File: config.mk
export PLATFORM = asap7
export DESIGN_NAME = mcycle_sequencer
export DESIGN_NICKNAME = d
export VERILOG_FILES = /design/src/rtl/mcycle_sequencer.sv
export SDC_FILE = /design/constraint.sdc
export NUM_CORES = 1
export LEC_CHECK = 0
export ABC_AREA = 1
export BUFFER_PORTS_ARGS = -buffer_cell BUFx2_ASAP7_75t_R
export CORE_MARGIN = 1.5
export CORE_UTILIZATION = 50
export CORNER = WC
export DETAILED_ROUTE_END_ITERATION = 10
export PLACE_DENSITY = 0.75
export RECOVER_POWER = 100
export SETUP_SLACK_MARGIN = 10.0
export SLEW_MARGIN = 20
export SYNTH_ARGS = -nofsm -noshare
export SYNTH_HDL_FRONTEND = slang
export SYNTH_SLANG_ARGS = --single-unit
export TNS_END_PERCENT = 20
File: constraint.sdc
# times in ps, capacitances in fF
create_clock -name CLK -period 4980 [get_ports CLK]
set_input_delay 996 -clock CLK [delete_from_list [all_inputs] [get_ports CLK]]
set_output_delay 996 -clock CLK [all_outputs]
set_load 2 [all_outputs]
File: src/rtl/mcycle_sequencer.sv
// Execute-stage sequencer for the multi-cycle mul/div unit: launches, stalls EX until the result returns, selects the RV32M word.
// Miss costs 2+N stall cycles (N = UnitStart..UnitDone); a one-entry result cache lets paired ops hit with zero stall.
module mcycle_sequencer #(
    parameter int WIDTH = 32
) (
    input  logic             CLK,
    input  logic             RESET,
    input  logic             MCycleStartE,
    input  logic [1:0]       MCycleOpE,
    input  logic [2:0]       Funct3E,
    input  logic             FlushE,
    input  logic [WIDTH-1:0] Operand1E,
    input  logic [WIDTH-1:0] Operand2E,
    output logic             UnitStart,
    output logic [1:0]       UnitOp,
    output logic [WIDTH-1:0] UnitOperand1,
    output logic [WIDTH-1:0] UnitOperand2,
    input  logic             UnitDone,
    input  logic [WIDTH-1:0] UnitResult1,
    input  logic [WIDTH-1:0] UnitResult2,
    output logic             StallMC,
    output logic [WIDTH-1:0] MCResultE
);

    typedef enum logic [2:0] {
        S_IDLE,
        S_LAUNCH,
        S_WAIT,
        S_DONE,
        S_DRAIN
    } state_t;

    state_t           state;
    state_t           state_nxt;

    logic             cache_vld;
    logic [1:0]       cache_op;
    logic [WIDTH-1:0] cache_opa;
    logic [WIDTH-1:0] cache_opb;
    logic [WIDTH-1:0] cache_res1;
    logic [WIDTH-1:0] cache_res2;

    logic             hit;
    logic             launch;
    logic             cache_wr;
    logic             stall;
    logic             start_pulse;
    logic             sel_hi;

    assign hit = cache_vld && (cache_op == MCycleOpE) &&
                 (cache_opa == Operand1E) && (cache_opb == Operand2E);

    always_comb begin
        state_nxt   = state;
        launch      = 1'b0;
        cache_wr    = 1'b0;
        stall       = 1'b0;
        start_pulse = 1'b0;
        case (state)
            S_IDLE: begin
                if (MCycleStartE && !hit && !FlushE) begin
                    launch    = 1'b1;
                    stall     = 1'b1;
                    state_nxt = S_LAUNCH;
                end
            end
            // The unit cannot be cancelled, so the pulse goes out even when flushed.
            S_LAUNCH: begin
                start_pulse = 1'b1;
                stall       = 1'b1;
                if (UnitDone) begin
                    cache_wr  = 1'b1;
                    state_nxt = FlushE ? S_IDLE : S_DONE;
                end else begin
                    state_nxt = FlushE ? S_DRAIN : S_WAIT;
                end
            end
            S_WAIT: begin
                stall = 1'b1;
                if (UnitDone) begin
                    cache_wr  = 1'b1;
                    state_nxt = FlushE ? S_IDLE : S_DONE;
                end else if (FlushE) begin
                    state_nxt = S_DRAIN;
                end
            end
            S_DONE: begin
                state_nxt = S_IDLE;
            end
            // Squashed op still in flight: only a new MCycle instruction has to wait for it.
            S_DRAIN: begin
                stall = MCycleStartE;
                if (UnitDone) begin
                    cache_wr  = 1'b1;
                    state_nxt = S_IDLE;
                end
            end
            default: begin
                state_nxt = S_IDLE;
            end
        endcase
    end

    always_ff @(posedge CLK or posedge RESET) begin
        if (RESET) begin
            state <= S_IDLE;
        end else begin
            state <= state_nxt;
        end
    end

    always_ff @(posedge CLK or posedge RESET) begin
        if (RESET) begin
            UnitOp       <= 2'b00;
            UnitOperand1 <= '0;
            UnitOperand2 <= '0;
        end else if (launch) begin
            UnitOp       <= MCycleOpE;
            UnitOperand1 <= Operand1E;
            UnitOperand2 <= Operand2E;
        end
    end

    // Key comes from the launched copy, since EX may hold a different instruction by now.
    always_ff @(posedge CLK or posedge RESET) begin
        if (RESET) begin
            cache_vld  <= 1'b0;
            cache_op   <= 2'b00;
            cache_opa  <= '0;
            cache_opb  <= '0;
            cache_res1 <= '0;
            cache_res2 <= '0;
        end else if (cache_wr) begin
            cache_vld  <= 1'b1;
            cache_op   <= UnitOp;
            cache_opa  <= UnitOperand1;
            cache_opb  <= UnitOperand2;
            cache_res1 <= UnitResult1;
            cache_res2 <= UnitResult2;
        end
    end

    always_comb begin
        if (!Funct3E[2]) begin
            sel_hi = (Funct3E[1:0] != 2'b00);
        end else begin
            sel_hi = Funct3E[1];
        end
        MCResultE = sel_hi ? cache_res2 : cache_res1;
    end

    assign UnitStart = start_pulse & ~RESET;
    assign StallMC   = stall & ~RESET;

endmodule
File: asap7_excerpts/config.mk
# Excerpt of asap7/config.mk
# A value set with ?= is a default, which the design's own settings replace.
export DONT_USE_CELLS          = *x1p*_ASAP7* *xp*_ASAP7*
export DONT_USE_CELLS          += SDF* ICG*
export IO_PLACER_H             ?= M4
export IO_PLACER_V             ?= M5
export PLACE_DENSITY ?= 0.60
export MIN_ROUTING_LAYER       ?= M2
export MIN_CLK_ROUTING_LAYER   ?= M4
export MAX_ROUTING_LAYER       ?= M7
File: asap7_excerpts/tech.lef
# Excerpt of asap7/lef/asap7_tech_1x_201209.lef
LAYER M1
  TYPE ROUTING ;
  DIRECTION VERTICAL ;
  PITCH 0.036 ;
  WIDTH 0.018 ;
END M1
LAYER M2
  TYPE ROUTING ;
  DIRECTION HORIZONTAL ;
  WIDTH 0.018 ;
  PITCH 0.045 0.036 ;
END M2
LAYER M3
  TYPE ROUTING ;
  DIRECTION VERTICAL ;
  PITCH 0.036 ;
  WIDTH 0.018 ;
END M3
LAYER M4
  TYPE ROUTING ;
  DIRECTION HORIZONTAL ;
  PITCH 0.048 ;
  WIDTH 0.024 ;
END M4
LAYER M5
  TYPE ROUTING ;
  DIRECTION VERTICAL ;
  PITCH 0.048 ;
  WIDTH 0.024 ;
END M5
LAYER M6
  TYPE ROUTING ;
  DIRECTION HORIZONTAL ;
  PITCH 0.064 ;
  WIDTH 0.032 ;
END M6
LAYER M7
  TYPE ROUTING ;
  DIRECTION VERTICAL ;
  PITCH 0.064 ;
  WIDTH 0.032 ;
  TYPE ROUTING ;
  DIRECTION VERTICAL ;
END M7
# Excerpt of asap7/lef/asap7sc7p5t_28_R_1x_220121a.lef
SITE asap7sc7p5t
  CLASS CORE ;
  SIZE 0.054 BY 0.270 ;
END asap7sc7p5t
File: asap7_excerpts/setRC.tcl
# Excerpt of asap7/setRC.tcl
# Resistance in kohm and capacitance in fF, per um of wire. Final timing uses extracted values instead.
set_layer_rc -layer M2 -resistance 4.62311E-02 -capacitance 1.84542E-01
set_layer_rc -layer M3 -resistance 3.63251E-02 -capacitance 1.53955E-01
set_layer_rc -layer M4 -resistance 2.03083E-02 -capacitance 1.89434E-01
set_layer_rc -layer M5 -resistance 1.93005E-02 -capacitance 1.71593E-01
set_layer_rc -layer M6 -resistance 1.18619E-02 -capacitance 1.76146E-01
set_layer_rc -layer M7 -resistance 1.25311E-02 -capacitance 1.47030E-01
set_wire_rc -signal -resistance 3.23151E-02 -capacitance 1.73323E-01
set_wire_rc -clock -resistance 5.13971E-02 -capacitance 1.44549E-01
File: asap7_excerpts/cells.lib
/* Excerpt of the cell library that the flow read, with its values unchanged. It holds, for a
   selection of cell families, the type with the most total area after synthesis (run 1). Some cells
   of the worst setup path after synthesis (run 1) are included. Delay tables are given for some
   arcs of that path. Of an arc's conditions, only those that set its delay on the path are kept.
   All files have the units and conditions of the first. Other cells, attributes and tables are
   omitted. */
/* asap7/lib/NLDM/asap7sc7p5t_AO_RVT_SS_nldm_211120.lib.gz */
library (asap7sc7p5t_AO_RVT_SS_nldm_211120) {
  delay_model : table_lookup;
  capacitive_load_unit (1,ff);
  leakage_power_unit : "1pW";
  time_unit : "1ps";
  voltage_unit : "1V";
  nom_temperature : 100;
  nom_voltage : 0.63;
  operating_conditions (PVT_0P63V_100C) {
    process : 1;
    temperature : 100;
    voltage : 0.63;
  }
  cell (AO21x1_ASAP7_75t_R) {
    area : 0.08748;
    leakage_power () {
      value : 1595.57;
    }
    pin (Y) {
      direction : output;
      function : "(A1 * A2) + (B)";
    }
    pin (A1) {
      direction : input;
      capacitance : 0.514506;
    }
    pin (A2) {
      direction : input;
      capacitance : 0.528252;
    }
    pin (B) {
      direction : input;
      capacitance : 0.529141;
    }
  }
}
/* asap7/lib/NLDM/asap7sc7p5t_INVBUF_RVT_SS_nldm_220122.lib.gz */
library (asap7sc7p5t_INVBUF_RVT_SS_nldm_211120) {
  lu_table_template (delay_template_7x7_x1) {
    variable_1 : input_net_transition;
    variable_2 : total_output_net_capacitance;
  }
  cell (INVx1_ASAP7_75t_R) {
    area : 0.04374;
    pin (Y) {
      direction : output;
      function : "!A";
      timing () {
        related_pin : "A";
        timing_sense : negative_unate;
        timing_type : combinational;
        cell_rise (delay_template_7x7_x1) {
          index_1 ("5, 10, 20, 40, 80, 160, 320");
          index_2 ("0.72, 1.44, 2.88, 5.76, 11.52, 23.04, 46.08");
          values ( \
            "9.93603, 14.6233, 23.8787, 42.3144, 79.1168, 152.711, 299.817", \
            "11.7055, 16.4251, 25.6911, 44.1006, 80.8881, 154.471, 301.598", \
            "15.21, 20.0288, 29.3156, 47.7034, 84.4857, 158.116, 305.027", \
            "20.1677, 26.8262, 36.9058, 55.3468, 92.0173, 165.379, 312.396", \
            "26.7299, 36.0015, 49.924, 70.5385, 107.323, 180.453, 327.172", \
            "35.0102, 47.861, 67.3146, 96.2208, 137.845, 211.234, 357.597", \
            "45.5214, 63.2034, 89.6068, 130.32, 188.379, 272.288, 419.513" \
          );
        }
      }
    }
    pin (A) {
      direction : input;
      capacitance : 0.578766;
    }
  }
}
/* asap7/lib/NLDM/asap7sc7p5t_OA_RVT_SS_nldm_211120.lib.gz */
library (asap7sc7p5t_OA_RVT_SS_nldm_211120) {
  lu_table_template (delay_template_7x7_x1) {
    variable_1 : input_net_transition;
    variable_2 : total_output_net_capacitance;
  }
  cell (OA21x2_ASAP7_75t_R) {
    area : 0.10206;
    pin (Y) {
      direction : output;
      function : "(A1 * B) + (A2 * B)";
      timing () {
        related_pin : "B";
        timing_sense : positive_unate;
        timing_type : combinational;
        when : "(A1 * !A2)";
        cell_rise (delay_template_7x7_x1) {
          index_1 ("5, 10, 20, 40, 80, 160, 320");
          index_2 ("1.44, 2.88, 5.76, 11.52, 23.04, 46.08, 92.16");
          values ( \
            "31.3748, 37.1879, 47.3201, 66.2706, 103.404, 177.302, 324.842", \
            "32.7354, 38.5181, 48.6489, 67.6206, 104.745, 178.646, 326.18", \
            "35.238, 41.0318, 51.1656, 70.1338, 107.277, 181.18, 328.713", \
            "40.1875, 45.9779, 56.11, 75.0625, 112.223, 186.125, 333.661", \
            "48.4416, 54.4008, 64.7197, 83.7389, 120.904, 194.813, 342.381", \
            "60.4605, 66.692, 77.1917, 96.3661, 133.995, 207.638, 355.171", \
            "77.876, 84.6309, 95.6108, 115.022, 152.373, 226.569, 374.313" \
          );
        }
      }
    }
    pin (A1) {
      direction : input;
      capacitance : 0.513005;
    }
    pin (A2) {
      direction : input;
      capacitance : 0.542924;
    }
    pin (B) {
      direction : input;
      capacitance : 0.531608;
    }
  }
}
/* asap7/lib/NLDM/asap7sc7p5t_SEQ_RVT_SS_nldm_220123.lib */
library (asap7sc7p5t_SEQ_RVT_SS_nldm_220123) {
  cell (DFFASRHQNx1_ASAP7_75t_R) {
    area : 0.37908;
    leakage_power () {
      value : 4004.39;
    }
    pin (QN) {
      direction : output;
      function : "IQN";
    }
    pin (CLK) {
      direction : input;
      capacitance : 0.433982;
    }
    pin (D) {
      direction : input;
      capacitance : 0.527811;
    }
    pin (RESETN) {
      direction : input;
      capacitance : 0.704025;
    }
    pin (SETN) {
      direction : input;
      capacitance : 1.02641;
    }
    ff (IQN,IQNN) {
      clear : "!SETN";
      clocked_on : "CLK";
      next_state : "!D";
      preset : "!RESETN";
    }
  }
}
/* asap7/lib/NLDM/asap7sc7p5t_SIMPLE_RVT_SS_nldm_211120.lib.gz */
library (asap7sc7p5t_SIMPLE_RVT_SS_nldm_211120) {
  cell (NAND2x1_ASAP7_75t_R) {
    area : 0.08748;
    leakage_power () {
      value : 1019.9;
    }
    pin (Y) {
      direction : output;
      function : "(!A) + (!B)";
    }
    pin (A) {
      direction : input;
      capacitance : 0.924899;
    }
    pin (B) {
      direction : input;
      capacitance : 0.924444;
    }
  }
  cell (NOR2x1_ASAP7_75t_R) {
    area : 0.08748;
    leakage_power () {
      value : 1352.53;
    }
    pin (Y) {
      direction : output;
      function : "(!A * !B)";
    }
    pin (A) {
      direction : input;
      capacitance : 0.940205;
    }
    pin (B) {
      direction : input;
      capacitance : 0.955654;
    }
  }
}
# Cells and area after synthesis (run 1), for the excerpt's cell types

Cells by type:

| library cell                  | number | total area (µm²) |
|---|---|---|
| DFFASRHQNx1                   | 200    | 75.816 |
| NOR2x1                        | 205    | 17.933 |
| AO21x1                        | 165    | 14.434 |
| NAND2x1                       | 103    | 9.010 |
| INVx1                         | 118    | 5.161 |
| OA21x2                        | 3      | 0.306 |
| types not in the excerpt (18) | 237    | 30.341 |
| all cells                     | 1031   | 153.003 |

# Slew, load and delay along the worst setup path after synthesis (run 1)

No wires, ideal clock.

Path type: input to output
Input arrival: 996.0 ps

Arc by arc:

| library cell | arc  | edge in and out | slew at the input (ps) | output load (fF) | arc delay (ps) |
|---|---|---|---|---|---|
| INVx1        | A->Y | fall->rise      | 0.0                    | 141.78           | 909.0 |
| OA21x2       | B->Y | rise->rise      | 2002.5                 | 2.00             | 265.8 |

Arrival: 2170.8 ps
Required time: 3984.0 ps
Setup slack: 1813.2 ps

==> results.py, run 1 <==
metrics = {
    "cells_and_area": {
        "flow.area_growth_from_synthesis_pct": 21.3,
        "nNetsFinal": 1596,
        "proportion_of_layout_cells_with_a_drive_suffix_above_1_pct": 26.3,
        "mostFrequentLayoutCell": "BUFx2_ASAP7_75t_R",
        "n_antenna_cell": 0,
        "layout.cells.most_common_list": "258 x BUFx2_ASAP7_75t_R, 207 x NOR2x1_ASAP7_75t_R, 200 x DFFASRHQNx1_ASAP7_75t_R, 200 x TIEHIx1_ASAP7_75t_R, 165 x AO21x1_ASAP7_75t_R",
    },
    "hold_path": {
        "hold_path_class": "reg2reg",
        "holdPathStages": 1,
        "hold_path_startpoint": "UnitOperand2[0]$_DFFE_PP0P_",
        "whs_endpoint": "UnitOperand2[0]$_DFFE_PP0P_",
    },
    "timing": {
        "finalSetupTns_ps": 0,
        "report.final.slew_viol_count": 155,
        "finalHoldViolations": 0,
        "max_clock_freq_mhz": 394,
        "fin_worst_skew_ps": 10.8,
        "final_min_period_over_clock_period_pct": 51.0,
        "grt_setup_unrepaired": "no",
        "timing.final.setup_violations": 0,
        "worst_pin_slew_ps": 618,
        "layout_min_cycle_time_ps": 2539,
        "relSlewSlack_pct": -93.2,
    },
    "critical_path": {
        "cp_max_fo": 26,
        "critPathSlowestCell": "NOR2x1_ASAP7_75t_R",
        "r2r_end": "cache_res1[20]$_DFFE_PP0P_",
        "crit_path_end_kind": "primary output",
        "timing.critical_path.arrival_ps": 1543,
        "setup.worst_path.class": "in2out",
        "critPathMaxStageDelay_ps": 175,
        "reg2reg_slack_ps": 3716,
        "critical_path.startpoint_type": "input pin",
        "r2r_cells": 12,
        "launching_point_of_the_worst_reg2reg_path": "state[1]$_DFFE_PP0P_",
        "worstPathRequired_ps": 3984,
        "cp_cell_sequence": "BUFx2 -> XNOR2x2 -> NOR2x1 -> NAND2x1 -> NOR2x1 -> INVx1 -> NOR2x1 -> NAND2x1 -> OAI21x1 -> NOR2x1 -> OA21x2 -> BUFx2",
        "critical-path-top-cell-by-count": "NOR2x1_ASAP7_75t_R",
    },
    "global_route": {
        "grt_overflow": 0,
        "gr-usage-m2_pct": 20.1,
        "first_global_vias": 9127,
        "grt_use_m4_pct": 3.76,
        "grt_util_all_layers_pct": 8.74,
        "maximum_number_of_pins_on_one_net_before_global_route_repair": 100,
        "global_route.peak_usage_layer": "M2",
        "globalRoutem3Util_pct": 16.3,
        "grt_pass1_wl_um": 4690,
    },
    "floorplan": {
        "die_height_um": 20.5,
        "top_level_ports": 238,
        "placeable_core_area_um2": 301,
        "initial_utilization_pct": 50.8,
        "die_w_um": 20.5,
        "die-area_um2": 420,
        "placement_rows": 64,
    },
    "synthesis": {
        "synth-seq-area-share_pct": 49.6,
        "syn_area_um2": 153,
        "synth-seq-cells": 200,
        "yosysUniqueCellTypes": 24,
        "postSynthCellCount": 1031,
        "synth-warning-count": 1,
        "synth_area_per_cell_um2": 0.148,
    },
    "clock_tree": {
        "cts_sinks": 200,
        "clock_tree.root_cell": "BUFx4_ASAP7_75t_R",
        "clkTransAtPathRegs_ps": 27,
        "number_of_buffers_created_by_cts": 17,
        "ctsHoldBuffers": 0,
        "cts_tree": "done",
        "post-cts-setup-buffers": 0,
        "clockBufferDepth": 2,
        "cts_resized": 0,
        "htreeDepth": 4,
        "clock_latency_ps": 130,
    },
    "placement": {
        "hpwlAfterDp_um": 2270,
        "io_buffer_count": 237,
        "globalplace.congestion": 0.551,
    },
    "detailed_routing": {
        "total_vias_in_the_final_route": 10000,
        "detailedRoute.firstPassIterationCount": 4,
        "wl_um": 3040,
        "antenna_violating_nets_post_route": 0,
        "routed_via_density": 6.27,
        "first_iter_violations": 282,
        "routedWlPerCell_um": 1.90,
        "drc": 0,
    },
    "power_and_ir_drop": {
        "totalPowerFinal_w": 0.000199,
        "ir_worst_vdd_mv": 0.269,
        "power_leakage_nw": 1590,
        "cellPowerDensity_nw_per_um2": 1070,
    },
    "run": {
        "cap_viol_max_count": 0,
    },
    "outcome": {
        "failed_checks": "max-slew violations",
        "status": "finished with violations",
    },
}
-- how the worst max path moves through the flow --
stage            startpoint  depth (start not counted)  slack, ps       to
2_1_floorplan         RESET                          2       1813  StallMC
3_3_place_gp   Operand2E[6]                         12       2541  StallMC
3_5_place_dp   Operand2E[6]                         12       2536  StallMC
4_1_cts        Operand2E[6]                         12       2533  StallMC
5_1_grt        Operand2E[6]                         12       2411  StallMC
6_report       Operand2E[6]                         12       2441  StallMC
-- where the power goes --
group	switching [W]	total [W]	internal (W)	leakage, nW
Combinational	0.0000459	0.0000928	0.0000459	1030
Clock	0.0000146	0.0000284	0.0000137	101
Sequential	0.0000147	0.0000780	0.0000628	460
Total	0.0000751	0.000199	0.000123	1590
-- layout make-up --
cell class	count	area, um2
fillers	1582	116
flip-flops and latches	200	75.8
multi-input cells	663	67.6
repair buffers	258	18.8
tie cells	200	8.75
inverters	118	5.16
clock buffers	20	3.82
well taps	128	3.73
clock inverters	12	1.95
-- metrics by stage --
step	hold slack, ps	cells	worst slack, ps	area [um2]	utilization, %
6_report	80.7	1599	2441	186	61.6
5_1_grt	83.4	1599	2411	186	61.6
4_1_cts	81.6	1589	2533	186	61.6
3_5_place_dp	81.9	1557	2536	180	59.7
3_3_place_gp	81.2	1555	2541	179	59.5
2_1_floorplan	79.2	1230	1813	162	-
-- Yosys cell counts --
master	count	area, um2
AND2x2_ASAP7_75t_R	5	0.437
OA211x2_ASAP7_75t_R	1	0.117
OA21x2_ASAP7_75t_R	3	0.306
BUFx4f_ASAP7_75t_R	6	0.700
NOR2x2_ASAP7_75t_R	2	0.292
XNOR2x2_ASAP7_75t_R	44	7.06
BUFx2_ASAP7_75t_R	27	1.97
OAI21x1_ASAP7_75t_R	70	8.16
AND4x1_ASAP7_75t_R	1	0.102
BUFx3_ASAP7_75t_R	14	1.22
DFFASRHQNx1_ASAP7_75t_R	200	75.8
XOR2x2_ASAP7_75t_R	44	7.06
BUFx6f_ASAP7_75t_R	1	0.146
BUFx12f_ASAP7_75t_R	1	0.262
NOR2x1_ASAP7_75t_R	205	17.9
AOI22x1_ASAP7_75t_R	1	0.146
AND3x1_ASAP7_75t_R	4	0.350
NAND2x1_ASAP7_75t_R	103	9.01
TIEHIx1_ASAP7_75t_R	1	0.0437
AOI21x1_ASAP7_75t_R	3	0.350
INVx1_ASAP7_75t_R	118	5.16
NAND3x1_ASAP7_75t_R	7	1.12
NOR3x1_ASAP7_75t_R	5	0.802
AO21x1_ASAP7_75t_R	165	14.4
-- kinds of logic (layout without fill, tap and decap cells) --
group,after synthesis,after routing,share of synthesized area (%)
buffers and inverters,167,408,6.18
xor gates and xnor gates,88,88,9.22
DFF,200,200,49.6
other,1,200,0.0286
and+or+nand+nor,332,332,19.6
AOI/OAI and AO/OA,243,243,15.4
-- registers in the layout, indices dropped and copies added (netlist names), 3 cells and up --
signal and cells:
UnitOperand1 32, UnitOperand2 32, cache_opa 32, cache_opb 32, cache_res1 32, cache_res2 32, state 3
-- critical path, delay by kind of cell --
family | cells | cell delay, ps
XOR/XNOR | 1 | 45
AND/OR/NAND/NOR | 6 | 294
buffers and inverters | 3 | 90
AO/OA/AOI/OAI | 2 | 114
-- layer usage --
layer  routed length, um  vias to the layer above  part of all wire, %
M2                  1130                     5456                   37
M1                     -                     3853                    -
M3                  1380                      585                   45
M5                   171                        0                  5.6
M4                   358                      139                   12
M7                     0                        -                    0
M6                     0                        0                    0
No activity file was read; power rests on OpenSTA's default activity.
==> run 2: changes to the inputs <==
Clock period 4980 ps to 2370 ps, I/O delays scaled along.
==> results.py, run 2 (same netlist as run 1, synthesis figures left out) <==
metrics = {
    "critical_path": {
        "timing.critical_path.arrival_ps": 1019,
        "worstPathRequired_ps": 1896,
        "cp.buffers_inverters": 3,
        "timing.critical_path.max_delay_family": "simple AND/OR/NAND/NOR gates",
        "cp_cell_sequence": "BUFx2 -> XNOR2x2 -> NOR2x1 -> NAND2x1 -> NOR2x1 -> INVx1 -> NOR2x1 -> NAND2x1 -> OAI21x1 -> NOR2x1 -> OA21x2 -> BUFx2",
        "cp_max_fo": 26,
        "critPathSlowestCell": "NOR2x1_ASAP7_75t_R",
        "r2r_cells": 12,
        "critical-path-top-cell-by-count": "NOR2x1_ASAP7_75t_R",
        "critPathMaxStageDelay_ps": 178,
        "critical_path.startpoint_type": "input pin",
        "launching_point_of_the_worst_reg2reg_path": "state[1]$_DFFE_PP0P_",
        "reg2reg_slack_ps": 1120,
        "crit_path_end_kind": "primary output",
        "r2r_end": "cache_res2[20]$_DFFE_PP0P_",
        "setup.worst_path.class": "in2out",
    },
    "placement": {
        "hpwlAfterDp_um": 2280,
        "io_buffer_count": 237,
        "globalplace.congestion": 0.550,
        "post-place-ws_ps": 972,
        "placed_instance_area_um2": 180,
    },
    "timing": {
        "fin_worst_skew_ps": 10.3,
        "worst_pin_slew_ps": 631,
        "layout_min_cycle_time_ps": 1493,
        "grt_setup_unrepaired": "no",
        "finalSetupTns_ps": 0,
        "relSlewSlack_pct": -97.2,
        "finalHoldViolations": 0,
        "final.setup.worst_slack_ps": 877,
        "report.final.slew_viol_count": 155,
        "max_clock_freq_mhz": 670,
        "final_min_period_over_clock_period_pct": 63.0,
        "timing.final.setup_violations": 0,
    },
    "power_and_ir_drop": {
        "ir_worst_vdd_mv": 0.657,
        "cellPowerDensity_nw_per_um2": 2260,
        "totalPowerFinal_w": 0.000419,
        "power_leakage_nw": 1600,
    },
    "clock_tree": {
        "clkTransAtPathRegs_ps": 27,
        "cts_resized": 0,
        "cts_tree": "done",
        "post-cts-setup-buffers": 0,
        "cts_sinks": 200,
        "htreeDepth": 4,
        "ctsHoldBuffers": 0,
        "clock_latency_ps": 129,
        "number_of_buffers_created_by_cts": 17,
        "clockBufferDepth": 2,
        "clock_tree.root_cell": "BUFx4_ASAP7_75t_R",
    },
    "global_route": {
        "global_route.peak_usage_layer": "M2",
        "grt_pass1_wl_um": 4660,
        "globalRoutem3Util_pct": 16.0,
        "gr-usage-m2_pct": 20.1,
        "grt_overflow": 0,
        "grt_use_m4_pct": 3.88,
        "grt_util_all_layers_pct": 8.70,
        "maximum_number_of_pins_on_one_net_before_global_route_repair": 101,
        "first_global_vias": 9022,
    },
    "floorplan": {
        "placement_rows": 64,
        "initial_utilization_pct": 50.8,
        "top_level_ports": 238,
        "die_w_um": 20.5,
        "placeable_core_area_um2": 301,
        "die-area_um2": 420,
        "die_height_um": 20.5,
    },
    "outcome": {
        "status": "finished with violations",
        "failed_checks": "max-slew violations",
    },
    "cells_and_area": {
        "mostFrequentLayoutCell": "BUFx2_ASAP7_75t_R",
        "flow.area_growth_from_synthesis_pct": 21.3,
        "layout.core_utilization_pct": 61.6,
        "n_antenna_cell": 0,
        "layout.cells.most_common_list": "258 x BUFx2_ASAP7_75t_R, 207 x NOR2x1_ASAP7_75t_R, 200 x DFFASRHQNx1_ASAP7_75t_R, 200 x TIEHIx1_ASAP7_75t_R, 165 x AO21x1_ASAP7_75t_R",
        "nNetsFinal": 1596,
        "fillerInstances": 1619,
        "area_of_all_sequential_standard_cells_um2": 75.8,
        "proportion_of_layout_cells_with_a_drive_suffix_above_1_pct": 26.3,
        "post-route-cell-area_um2": 186,
        "multiInputGateArea_um2": 67.6,
    },
    "run": {
        "cap_viol_max_count": 0,
    },
    "hold_path": {
        "whs_endpoint": "UnitOperand2[9]$_DFFE_PP0P_",
        "hold_path_startpoint": "UnitOperand2[9]$_DFFE_PP0P_",
        "hold_path_class": "reg2reg",
        "holdPathStages": 1,
    },
    "detailed_routing": {
        "drt-m2-wl_um": 1120,
        "detailedRoute.firstPassIterationCount": 4,
        "total_vias_in_the_final_route": 10100,
        "m4_wirelength_um": 372,
        "first_iter_violations": 242,
        "antenna_violating_nets_post_route": 0,
        "routedWlPerCell_um": 1.90,
        "wl_um": 3030,
        "detailroute.wirelength.m3_um": 1370,
        "routed_via_density": 6.30,
        "drc": 0,
    },
}
[run 2: through the flow]
| stage | hold slack, ps | cells |
|---|---|---|
| floorplan | 79.2 | 1230 |
| global placement | 81.2 | 1555 |
| detailed placement | 82.1 | 1557 |
| CTS | 81.7 | 1589 |
| global route | 83.6 | 1599 |
| finish | 81.3 | 1599 |
[run 2: layout make-up]
type | instances | share of cell area, %
tie cells | 200 | 4.71
multi-input cells | 663 | 36.4
flip-flops and latches | 200 | 40.8
repair buffers | 258 | 10.1
inverters | 118 | 2.78
clock inverters | 11 | 0.903
well taps | 128 | 2.01
clock buffers | 21 | 2.24
[run 2: routing by layer]
metal | part of all wire [%] | vias up
M7 | 0 | -
M6 | 0 | 0
M5 | 5.6 | 2
M4 | 12 | 137
M3 | 45 | 614
M2 | 37 | 5464
M1 | - | 3853
[run 2: how the worst max path moves through the flow]
stage | startpoint | to | slack, ps | cells past startpoint
6_report | Operand2E[6] | StallMC | 877 | 12
3_3_place_gp | Operand2E[6] | StallMC | 975 | 12
4_1_cts | Operand2E[6] | StallMC | 970 | 12
5_1_grt | Operand2E[6] | StallMC | 848 | 12
2_1_floorplan | RESET | StallMC | 247 | 2
3_5_place_dp | Operand2E[6] | StallMC | 972 | 12
[run 2: where the power goes]
part	total (W)	switching [W]	internal [W]
sequential	0.000163	0.0000310	0.000132
combinational	0.000194	0.0000963	0.0000968
clock	0.0000617	0.0000304	0.0000312
==> run 3: changes to the inputs <==
Clock period 2370 ps to 1470 ps, I/O delays scaled along.
==> results.py, run 3 (same netlist as run 1, synthesis figures left out) <==
metrics = {
    "floorplan": {
        "die_w_um": 20.5,
        "top_level_ports": 238,
        "initial_utilization_pct": 50.8,
        "die-area_um2": 420,
        "placeable_core_area_um2": 301,
        "placement_rows": 64,
        "die_height_um": 20.5,
    },
    "detailed_routing": {
        "wl_um": 3020,
        "detailedRoute.firstPassIterationCount": 4,
        "m4_wirelength_um": 339,
        "drc": 0,
        "routedWlPerCell_um": 1.89,
        "routed_via_density": 6.29,
        "total_vias_in_the_final_route": 10100,
        "detailroute.wirelength.m3_um": 1360,
        "first_iter_violations": 251,
        "antenna_violating_nets_post_route": 0,
        "drt-m2-wl_um": 1150,
    },
    "clock_tree": {
        "htreeDepth": 4,
        "cts_resized": 0,
        "number_of_buffers_created_by_cts": 17,
        "ctsHoldBuffers": 0,
        "clkTransAtPathRegs_ps": 27,
        "post-cts-setup-buffers": 0,
        "clock_tree.root_cell": "BUFx4_ASAP7_75t_R",
        "clockBufferDepth": 2,
        "cts_tree": "done",
        "cts_sinks": 200,
        "clock_latency_ps": 128,
    },
    "placement": {
        "hpwlAfterDp_um": 2280,
        "globalplace.congestion": 0.561,
        "io_buffer_count": 237,
    },
    "outcome": {
        "failed_checks": "max-capacitance violations, max-slew violations",
        "status": "finished with violations",
    },
    "power_and_ir_drop": {
        "power_leakage_nw": 1580,
        "ir_worst_vdd_mv": 0.965,
        "cellPowerDensity_nw_per_um2": 3620,
    },
    "run": {
        "cap_viol_max_count": 1,
    },
    "timing": {
        "report.final.slew_viol_count": 219,
        "grt_setup_unrepaired": "no",
        "timing.final.setup_violations": 0,
        "fin_worst_skew_ps": 10.2,
        "max_clock_freq_mhz": 889,
        "worst_pin_slew_ps": 787,
        "finalSetupTns_ps": 0,
        "relSlewSlack_pct": -146,
        "finalHoldViolations": 0,
        "layout_min_cycle_time_ps": 1125,
        "final_min_period_over_clock_period_pct": 76.5,
    },
    "critical_path": {
        "cp_max_fo": 60,
        "crit_path_end_kind": "primary output",
        "critical_path.startpoint_type": "input pin",
        "launching_point_of_the_worst_reg2reg_path": "state[1]$_DFFE_PP0P_",
        "timing.critical_path.arrival_ps": 831,
        "worstPathRequired_ps": 1176,
        "crit_path_launch": "RESET",
        "setup.worst_path.class": "in2out",
    },
    "cells_and_area": {
        "flow.area_growth_from_synthesis_pct": 20.8,
        "nNetsFinal": 1597,
        "proportion_of_layout_cells_with_a_drive_suffix_above_1_pct": 26.3,
        "n_antenna_cell": 0,
        "layout.cells.most_common_list": "260 x BUFx2_ASAP7_75t_R, 207 x NOR2x1_ASAP7_75t_R, 200 x DFFASRHQNx1_ASAP7_75t_R, 200 x TIEHIx1_ASAP7_75t_R, 165 x AO21x1_ASAP7_75t_R",
        "layout.core_utilization_pct": 61.3,
        "mostFrequentLayoutCell": "BUFx2_ASAP7_75t_R",
    },
    "hold_path": {
        "hold_path_class": "reg2reg",
        "hold_path_startpoint": "UnitOperand2[18]$_DFFE_PP0P_",
    },
    "global_route": {
        "maximum_number_of_pins_on_one_net_before_global_route_repair": 99,
        "grt_pass1_wl_um": 4680,
        "first_global_vias": 9249,
        "grt_overflow": 0,
        "grt_util_all_layers_pct": 8.66,
    },
}
run 3: cell count changes in the layout (fill, tap and decap cells not counted):
cell and change:
INVx8_ASAP7_75t_R -1, INVx5_ASAP7_75t_R -2, BUFx10_ASAP7_75t_R -2, BUFx2_ASAP7_75t_R +2, CKINVDCx6p67_ASAP7_75t_R -1, INVx6_ASAP7_75t_R +1
BUFx8_ASAP7_75t_R -1, INVx4_ASAP7_75t_R +3
run 3: final timing paths:
check,to,slack [ps],depth (start not counted)
min in group asynchronous,cache_res2[5]$_DFFE_PP0P_,385,2
hold reg to reg,UnitOperand2[18]$_DFFE_PP0P_,80,1
setup / recovery,StallMC,345,4
max in group asynchronous,cache_opa[20]$_DFFE_PP0P_,433,5
setup reg to reg,cache_res1[18]$_DFFE_PP0P_,484,12
hold / removal,UnitOperand2[18]$_DFFE_PP0P_,80,1
run 3: cell type report:
class / instances / area [um2]
fill: 1607 / 116
sequential: 200 / 75.8
multi-input combinational: 663 / 67.6
timing repair buffer: 259 / 18.9
tie: 200 / 8.75
inverter: 118 / 5.16
tap: 128 / 3.73
clock buffer: 19 / 3.65
clock inverter: 11 / 1.36
run 3: metrics by stage:
stage / total power, W / cell area [um2] / hold slack, ps / instances / worst slack [ps]
finish: 0.000669 / 185 / 80.4 / 1598 / 345
detailed placement: 0.000579 / 180 / 82.0 / 1556 / 412
CTS: 0.000670 / 185 / 81.7 / 1586 / 410
floorplan: 0.000517 / 162 / 79.2 / 1230 / 270
global route: 0.000695 / 185 / 83.3 / 1598 / 288
global placement: 0.000574 / 179 / 81.1 / 1554 / 414
run 3: critical path, stage by stage:
cell and delay, ps:
BUFx2_ASAP7_75t_R 23, INVx1_ASAP7_75t_R 327, OA21x2_ASAP7_75t_R 126, BUFx2_ASAP7_75t_R 40
run 3: layer usage:
| layer | share of wire (%) | global-route usage [%] | vias up |
|---|---|---|---|
| M3 | 45 | 15.9 | 592 |
| M6 | 0 | 0 | 0 |
| M4 | 11 | 3.50 | 130 |
| M5 | 5.9 | 3.10 | 0 |
| M1 | - | - | 3853 |
| M7 | 0 | 0 | - |
| M2 | 38 | 20.4 | 5483 |
run 3: power by group:
part	leakage (nW)	switching, W	total [W]	internal [W]
registers	460	0.0000499	0.000263	0.000213
clock network	94.4	0.0000477	0.0000919	0.0000440
logic	1030	0.000156	0.000314	0.000157
total	1580	0.000253	0.000669	0.000414
